### config.mk
export PLATFORM = ihp-sg13g2
export DESIGN_NAME = merged_line_writer
export DESIGN_NICKNAME = d
export VERILOG_FILES = /design/src/rtl/merged_line_writer_pkg.sv /design/src/rtl/merged_line_writer.sv
export SDC_FILE = /design/constraint.sdc
export NUM_CORES = 2
export LEC_CHECK = 0
export BUFFER_PORTS_ARGS = -buffer_cell sg13g2_buf_2
export CORE_MARGIN = 24
export CORE_UTILIZATION = 51
export DETAILED_ROUTE_END_ITERATION = 8
export GPL_TIMING_DRIVEN = 0
export HOLD_SLACK_MARGIN = 0.05
export PLACE_DENSITY = 0.77
export SLEW_MARGIN = 20
export SYNTH_ARGS = -nofsm -noshare
export SYNTH_HDL_FRONTEND = slang
export SYNTH_SLANG_ARGS = --single-unit
### constraint.sdc
create_clock -name i_clk -period 3.2 [get_ports i_clk]
set_clock_uncertainty 0.15 [all_clocks]
set_input_delay 0.64 -clock i_clk [delete_from_list [all_inputs] [get_ports i_clk]]
set_output_delay 0.64 -clock i_clk [all_outputs]
set_load 0.005 [all_outputs]
### src/rtl/merged_line_writer_pkg.sv
// rtl/merged_line_writer_pkg.sv - shared constants, FSM state encoding and sizing helpers for the line writer
package merged_line_writer_pkg;

  localparam int DEF_DATA_WIDTH = 128;
  localparam int DEF_KEY_WIDTH  = 80;
  localparam int DEF_P          = 2;
  localparam int DEF_LINE_WIDTH = 512;
  localparam int DEF_ADDR_WIDTH = 32;

  // Max-key sentinel: an all-ones line sorts after every real record.
  localparam logic [DEF_LINE_WIDTH-1:0] PAD_LINE = {DEF_LINE_WIDTH{1'b1}};

  typedef enum logic [1:0] {
    ST_IDLE  = 2'd0,
    ST_FILL  = 2'd1,
    ST_DRAIN = 2'd2,
    ST_DONE  = 2'd3
  } state_e;

  function automatic int tuple_width(input int data_w, input int p);
    return data_w * p;
  endfunction

  function automatic int beats_of(input int line_w, input int tw);
    return line_w / tw;
  endfunction

endpackage

### src/rtl/merged_line_writer.sv
// rtl/merged_line_writer.sv - packs merger-tree output tuples into memory lines and issues line writes
// Ports:
//   i_clk, i_rst_n                 clock, synchronous active-low reset
//   i_start, i_base_addr, i_total  job start pulse, first line address, tuple count
//   i_data, i_empty, o_deq         upstream FIFO head, empty flag, pop strobe
//   o_wr_valid/addr/data, i_wr_ready  line write channel
//   o_busy, o_done, o_lines_written   job status
module merged_line_writer
  import merged_line_writer_pkg::*;
#(
  parameter int DATA_WIDTH = DEF_DATA_WIDTH,
  parameter int KEY_WIDTH  = DEF_KEY_WIDTH,
  parameter int P          = DEF_P,
  parameter int LINE_WIDTH = DEF_LINE_WIDTH,
  parameter int ADDR_WIDTH = DEF_ADDR_WIDTH
) (
  input  logic                                   i_clk,
  input  logic                                   i_rst_n,
  input  logic                                   i_start,
  input  logic [ADDR_WIDTH-1:0]                  i_base_addr,
  input  logic [31:0]                            i_total,
  input  logic [tuple_width(DATA_WIDTH, P)-1:0]  i_data,
  input  logic                                   i_empty,
  output logic                                   o_deq,
  output logic                                   o_wr_valid,
  output logic [ADDR_WIDTH-1:0]                  o_wr_addr,
  output logic [LINE_WIDTH-1:0]                  o_wr_data,
  input  logic                                   i_wr_ready,
  output logic                                   o_busy,
  output logic                                   o_done,
  output logic [31:0]                            o_lines_written
);

  localparam int TW    = tuple_width(DATA_WIDTH, P);
  localparam int BEATS = beats_of(LINE_WIDTH, TW);
  localparam int BIW   = (BEATS > 1) ? $clog2(BEATS) : 1;

  // Pad record: key field all-ones (max key), payload all-ones as well.
  localparam logic [DATA_WIDTH-1:0] PAD_REC =
    {{KEY_WIDTH{1'b1}}, {(DATA_WIDTH - KEY_WIDTH){1'b1}}};
  localparam logic [LINE_WIDTH-1:0] PAD_LN = {(LINE_WIDTH / DATA_WIDTH){PAD_REC}};

  state_e                  state_q, state_d;
  logic [ADDR_WIDTH-1:0]   base_q, base_d;
  logic [ADDR_WIDTH-1:0]   line_idx_q, line_idx_d;
  logic [ADDR_WIDTH-1:0]   wr_addr_q, wr_addr_d;
  logic [31:0]             left_q, left_d;
  logic [31:0]             lines_q, lines_d;
  logic [BIW-1:0]          beat_q, beat_d;
  logic [LINE_WIDTH-1:0]   asm_q, asm_d;
  logic [LINE_WIDTH-1:0]   wr_data_q, wr_data_d;
  logic                    wr_valid_q, wr_valid_d;
  logic                    done_q, done_d;

  logic                    last_beat, out_free, accept, deq, load;
  logic [LINE_WIDTH-1:0]   line_new;

  // Dequeue decision and the line that would be loaded this cycle.
  // The final tuple bypasses the assembly register straight into the output line.
  always_comb begin
    last_beat = (beat_q == BIW'(BEATS - 1)) || (left_q == 32'd1);
    out_free  = !wr_valid_q || i_wr_ready;
    accept    = wr_valid_q && i_wr_ready;
    deq       = (state_q == ST_FILL) && !i_empty && (left_q != 32'd0) &&
                (!last_beat || out_free);
    load      = deq && last_beat;
    line_new  = PAD_LN;
    for (int k = 0; k < BEATS; k++) begin
      if (BIW'(k) < beat_q)
        line_new[k*TW +: TW] = asm_q[k*TW +: TW];
      else if (BIW'(k) == beat_q)
        line_new[k*TW +: TW] = i_data;
    end
  end

  always_comb begin
    state_d    = state_q;
    base_d     = base_q;
    line_idx_d = line_idx_q;
    left_d     = left_q;
    lines_d    = lines_q + 32'(accept);
    beat_d     = beat_q;
    asm_d      = asm_q;
    wr_valid_d = wr_valid_q;
    wr_addr_d  = wr_addr_q;
    wr_data_d  = wr_data_q;

    if (accept)
      wr_valid_d = 1'b0;

    // A load on the same cycle as an accept overrides the drop of valid.
    if (deq) begin
      left_d = left_q - 32'd1;
      if (load) begin
        wr_valid_d = 1'b1;
        wr_addr_d  = base_q + line_idx_q;
        wr_data_d  = line_new;
        line_idx_d = line_idx_q + ADDR_WIDTH'(1);
        beat_d     = '0;
      end else begin
        for (int k = 0; k < BEATS; k++)
          if (BIW'(k) == beat_q)
            asm_d[k*TW +: TW] = i_data;
        beat_d = beat_q + BIW'(1);
      end
    end

    case (state_q)
      ST_IDLE: begin
        if (i_start) begin
          base_d     = i_base_addr;
          left_d     = i_total;
          lines_d    = '0;
          line_idx_d = '0;
          beat_d     = '0;
          state_d    = (i_total == 32'd0) ? ST_DONE : ST_FILL;
        end
      end
      // The last tuple is always a line's final beat, so DRAIN starts with a pending write.
      ST_FILL:  if (deq && (left_q == 32'd1)) state_d = ST_DRAIN;
      ST_DRAIN: if (accept) state_d = ST_DONE;
      default:  state_d = ST_IDLE;
    endcase

    done_d = (state_d == ST_DONE);
  end

  always_ff @(posedge i_clk) begin
    if (!i_rst_n) begin
      state_q    <= ST_IDLE;
      base_q     <= '0;
      line_idx_q <= '0;
      wr_addr_q  <= '0;
      left_q     <= '0;
      lines_q    <= '0;
      beat_q     <= '0;
      asm_q      <= '0;
      wr_data_q  <= '0;
      wr_valid_q <= 1'b0;
      done_q     <= 1'b0;
    end else begin
      state_q    <= state_d;
      base_q     <= base_d;
      line_idx_q <= line_idx_d;
      wr_addr_q  <= wr_addr_d;
      left_q     <= left_d;
      lines_q    <= lines_d;
      beat_q     <= beat_d;
      asm_q      <= asm_d;
      wr_data_q  <= wr_data_d;
      wr_valid_q <= wr_valid_d;
      done_q     <= done_d;
    end
  end

  assign o_deq           = deq;
  assign o_wr_valid      = wr_valid_q;
  assign o_wr_addr       = wr_addr_q;
  assign o_wr_data       = wr_data_q;
  assign o_busy          = (state_q == ST_FILL) || (state_q == ST_DRAIN);
  assign o_done          = done_q;
  assign o_lines_written = lines_q;

endmodule

== Word level (Yosys, flattened, before mapping) ==
Index checks and enable logic that the tools add are counted.
W data, S select, Z words.
Operators by class
  magnitude comparators: 1
  bitwise gates (word level): 2
  $add $sub $neg: 5
  reductions and logical operators: 19
  eq/ne operators: 4
  multiplexer cells: 24
Operators by type and width (count)
  $mux W256: 3
  $mux W32: 9
  $add A32 B1 Y32: 1
  $add A32 B1 Y32 const B: 1
  $add A32 B32 Y32: 1
  $eq A32 B1 Y1 const B: 1
  $logic_not A32 Y1: 1
  $reduce_bool A32 Y1: 1
  $sub A32 B1 Y32 const B: 1
  $mux W2: 4
  $mux W1: 7
  $logic_and A1 B1 Y1: 6
  $pmux W2 S3: 1
  $eq A2 B2 Y1 const B: 2
  $logic_or A1 B1 Y1: 4
  $reduce_and A2 Y1: 2
  $logic_not A1 Y1: 3
  $reduce_and A3 Y1: 1
  $eq A2 B1 Y1 const B: 1
  $logic_not A2 Y1: 1
  $not A1 Y1: 2
  $add A1 B1 Y1 const B: 1
  $lt A1 B1 Y1 const A: 1
Word-level totals
  output and inout bits: 580
  logic and storage cells: 66
  register bits: 933

== Longest topological paths before layout ==
  depth after elaboration: 10
  depth in mapped cells: 19

== Worst setup path after synthesis ==
OpenSTA, ideal clock, no wires.
  path type: in2reg
  start point: input port i_wr_ready
  end point: register lines_q[31], in the netlist o_lines_written[31]
  stages on the path: 19
  setup time: 0.123 ns
  slack: 0.059 ns
  data arrival time: 2.869 ns
  cells stage by stage: buf_8 > and4_1 > buf_2 > and3_1 > buf_4 > and4_1 > buf_4 > and4_1 > buf_2 > and4_1 > and4_1 > nand3_1 > nor2_2 > nand3_1 > buf_4 > nor4_2 > nand4_1 > xor2_1 > nor2_1
Between the ends
  longest elaborated chain between the ends: 4
RTL lines
  from (decl): RTL line merged_line_writer.sv:28  | input logic i_wr_ready,
  $logic_and A1 B1 Y1 (*): RTL line merged_line_writer.sv:63  | accept = wr_valid_q && i_wr_ready;
  $add A32 B1 Y32 (*): RTL line merged_line_writer.sv:81  | lines_d = lines_q + 32'(accept);
  $mux W32: RTL line merged_line_writer.sv:110  | if (i_start) begin
  $mux W32 (*): RTL line merged_line_writer.sv:108  | case (state_q)
  to (signal assigned): RTL line merged_line_writer.sv:147  | lines_q <= lines_d;
  to (decl): RTL line merged_line_writer.sv:48  | logic [31:0] lines_q, lines_d;
Every way passes the cells marked *; elsewhere a longest branch is shown, timed or not.
A chain may end at the register's enable or synchronous reset.

== Worst setup path after layout ==
  start point: register wr_valid_q, in the netlist o_wr_valid
  end point: register lines_q[30], in the netlist o_lines_written[30]
Between the ends
  longest elaborated chain between the ends: 4
RTL lines
  from (decl): RTL line merged_line_writer.sv:52  | logic wr_valid_q, wr_valid_d;
  from (signal assigned): RTL line merged_line_writer.sv:151  | wr_valid_q <= wr_valid_d;
  $logic_and A1 B1 Y1 (*): RTL line merged_line_writer.sv:63
  $add A32 B1 Y32 (*): RTL line merged_line_writer.sv:81
  $mux W32: RTL line merged_line_writer.sv:110
  $mux W32 (*): RTL line merged_line_writer.sv:108
Marked as above.

==> flow_metrics.py <==
metrics = {
    "yosys": {
        "seq_area_frac_synth_pct": 56.6,
        "synth_seq_cells": 933,
        "ys_types": 34,
        "avgSynthCellArea_um2": 16.7,
        "synth_area_um2": 80800,
        "synth_cells": 4829,
        "yosys_warnings": 1,
    },
    "floorplan": {
        "die_w_um": 446,
        "start_util_pct": 51.7,
        "num_rows": 104,
        "die_height_um": 446,
        "core_area_um2": 156000,
        "ioPinCount": 905,
        "nWellTaps": 0,
        "dieArea_um2": 199000,
    },
    "worst_hold_path": {
        "min_from": "o_wr_addr[13]$_SDFFE_PN0P_",
        "hold_path_class": "reg2reg",
        "min_to": "o_wr_addr[13]$_SDFFE_PN0P_",
        "whs_path_depth": 2,
    },
    "grt": {
        "grt_pass1_vias": 40800,
        "antenna_found_initial": 0,
        "grt_start_max_net_pins": 17,
        "track_usage_pct": 14.7,
        "gr-usage-metal2_pct": 35.6,
        "grt_pass1_wl_um": 330000,
        "use_metal4_pct": 0.450,
        "grt_remaining_overflow": 0,
        "metal3_usage_pct": 23.7,
        "grt_busiest_layer": "Metal2",
    },
    "final_layout": {
        "multi_input_area_um2": 31400,
        "drive_above_1_share_pct": 15.7,
        "fill_cells": 7488,
        "n_antenna_cell": 0,
        "final_cells": 7194,
        "finalNetCount": 7509,
        "area_growth_pct": 31.7,
        "seqCellArea_um2": 45700,
        "post-route-util_pct": 68.0,
        "fin_area_um2": 106000,
    },
    "setup_path": {
        "crit_path_top_delay_cell": "nor4_2",
        "reg2reg_from": "o_wr_valid$_SDFF_PN0_",
        "slowest_delay_ns": 0.22,
        "worst_r2r_path_depth": 19,
        "path_class": "reg2reg",
        "cp.arrival_ns": 3.14,
        "crit_top_cell": "and4_1",
        "endpoint_kind": "flip-flop",
        "r2r_end": "o_lines_written[30]$_SDFF_PN0_",
        "crit_path_start_kind": "flip-flop",
        "required_ns": 3.32,
        "path_max_fanout": 5,
        "r2r_slack_ns": 0.18,
        "cp_cell_sequence": "buf_8, and4_1, buf_2, and3_1, buf_4, and4_1, buf_4, and4_1, buf_2, and4_1, and4_1, nand3_1, nor2_2, nand3_1, buf_4, nor4_2, nand3_1, nand4_1, o21ai_1",
    },
    "place": {
        "dp_cells": 7013,
        "hpwl_um": 192000,
        "placed_area_um2": 98300,
        "dpl_worst_slack_ns": -0.165,
        "place.gp.congestion": 0.610,
        "io_buffers": 902,
    },
    "drt": {
        "drt_pass1_iterations": 5,
        "wl_um": 234000,
        "drc_errors": 0,
        "wl_per_cell_um": 32.5,
        "via_per_inst": 5.74,
        "vias": 41300,
        "final_antenna_net_count": 0,
        "drt_iter0_drc": 2996,
    },
    "clock_network": {
        "cts.path.max_buffers": 4,
        "h-tree-depth": 5,
        "clk_latency_ns": 0.40,
        "cts-root-buf": "buf_16",
        "numClockSinks": 933,
        "numCtsBuffers": 166,
        "cts.clk_slew.worst_paths_ns": 0.03,
        "tritoncts": "done",
    },
    "sta": {
        "finalCritPeriodShare_pct": 94.5,
        "rsz0062_at_grt": "no",
        "tns_ns": 0,
        "fmax_mhz": 331,
        "drv_fanout": 1,
        "slew-limit-headroom_pct": 79.8,
        "tightestPinTransition_ns": 0.506,
        "final_hold_viol_count": 0,
        "fin_crit_ns": 3.02,
        "drv_slew": 0,
        "setup_ws_ns": 0.176,
        "setup_violations": 0,
    },
    "power": {
        "p_per_area_nw_per_um2": 278,
        "p_leak_uw": 3.78,
        "ir_worst_vdd_mv": 8.29,
    },
    "outcome": {
        "status": "finished with violations",
        "violations": "max-fanout violations",
    },
    "job": {
        "cap_viol_max_count": 0,
    },
}
[cell usage after synthesis]
master,instances,area [µm²]
and2_1,18,163
buf_2,17,154
a21o_1,13,165
a21oi_1,354,3210
or3_1,6,76.2
xor2_1,52,755
and2_2,1,10.9
nor2_1,902,6550
dfrbpq_1,933,45700
o21ai_1,66,599
nand2_1,683,4960
nor2b_1,11,99.8
or4_1,2,29.0
a221oi_1,6,87.1
nand4_1,22,240
or2_1,14,127
buf_8,4,94.3
a21oi_2,2,29.0
nand2b_1,12,109
nor2_2,2,21.8
buf_1,434,3150
buf_4,8,116
nand3_1,41,372
and3_1,9,114
xnor2_1,84,1220
tiehi,1,7.26
inv_1,35,191
nor4_2,6,131
mux2_1,257,4660
nor4_1,18,196
nor3_2,1,16.3
nor3_1,803,7280
and4_1,7,102
a22oi_1,5,54.2
[through the flow]
stage                     total power, µW  hold WS (ns)
after floorplan                     17100         0.127
after global placement              17600         0.134
after detailed placement            17700         0.138
after CTS                           29500         0.145
after global routing                30100         0.154
final                               29500         0.142
[cell families (layout without fill, tap and decap cells)]
group / after synthesis / after routing / synth area share, %
AO/OA/AOI/OAI: 446 / 446 / 5.13
XOR/XNOR: 136 / 136 / 2.44
buffers and inverters: 498 / 1931 / 4.59
flip-flops: 933 / 933 / 56.6
multiplexers: 257 / 257 / 5.77
other: 1 / 933 / 0.00898
AND/OR/NAND/NOR: 2558 / 2558 / 25.5
[routing by layer]
layer,wire length (µm),vias to the layer above
Metal1,-,20600
Metal2,118000,19300
Metal3,104000,1388
Metal4,11100,33
Metal5,757,-
[flip-flops by register name, indices dropped and copies added, names as in the netlist]
register,count
line_idx_q,32
base_q,32
o_done,1
asm_q,256
beat_q,1
o_wr_addr,32
state_q,2
left_q,32
o_wr_data,512
o_wr_valid,1
o_lines_written,32
[cells in the final DEF, fill, tap and decap left out, drive strengths merged, types with 14 or more instances in the layout]
| cell type | netlist | layout |
|---|---|---|
| a21oi | 356 | 356 |
| and2 | 19 | 19 |
| buf | 463 | 1896 |
| dfrbpq | 933 | 933 |
| inv | 35 | 35 |
| mux2 | 257 | 257 |
| nand2 | 683 | 683 |
| nand3 | 41 | 41 |
| nand4 | 22 | 22 |
| nor2 | 904 | 904 |
| nor3 | 804 | 804 |
| nor4 | 24 | 24 |
| o21ai | 66 | 66 |
| or2 | 14 | 14 |
| tiehi | 1 | 933 |
| xnor2 | 84 | 84 |
| xor2 | 52 | 52 |
[what timing repair did]
item                                    CTS  global route
hold buffers                              0             0
endpoints found under the setup margin    1           106
setup buffers                             1             3
pin swaps                                 1             1
resized for setup                         3             5
[worst max-delay path, delay by kind of cell, from the launching register on]
kind	cells	cell delay [ns]
and+or+nand+nor	12	1.88
buffers and inverters	6	0.58
DFF	1	0.20
AOI/OAI and AO/OA	1	0.08
[report_power, final]
part	internal [µW]	switching, µW
clock network	8070	3840
logic	521	898
registers	16100	81.6
[worst max path at each step]
stage                                from                              to  slack, ns  cells past startpoint
floorplan                      i_wr_ready  o_lines_written[31]$_SDFF_PN0_       0.06                     19
global placement               i_wr_ready  o_lines_written[31]$_SDFF_PN0_      -0.13                     19
detailed placement                i_rst_n         base_q[26]$_SDFFE_PN0P_      -0.16                     11
CTS                 left_q[17]$_SDFF_PN0_                           o_deq       0.05                     14
global route        o_wr_valid$_SDFF_PN0_  o_lines_written[31]$_SDFF_PN0_       0.01                     19
finish              o_wr_valid$_SDFF_PN0_  o_lines_written[30]$_SDFF_PN0_       0.18                     19
[cell type report]
| type | instances | share of cell area [%] |
|---|---|---|
| tie cells | 933 | 6.36 |
| plain buffers | 462 | 3.30 |
| repair buffers | 1256 | 10.1 |
| flip-flops and latches | 933 | 43.0 |
| clock buffers | 178 | 7.57 |
| multi-input cells | 3397 | 29.5 |
| inverters | 35 | 0.179 |
Power figures use the tool's default switching activity.
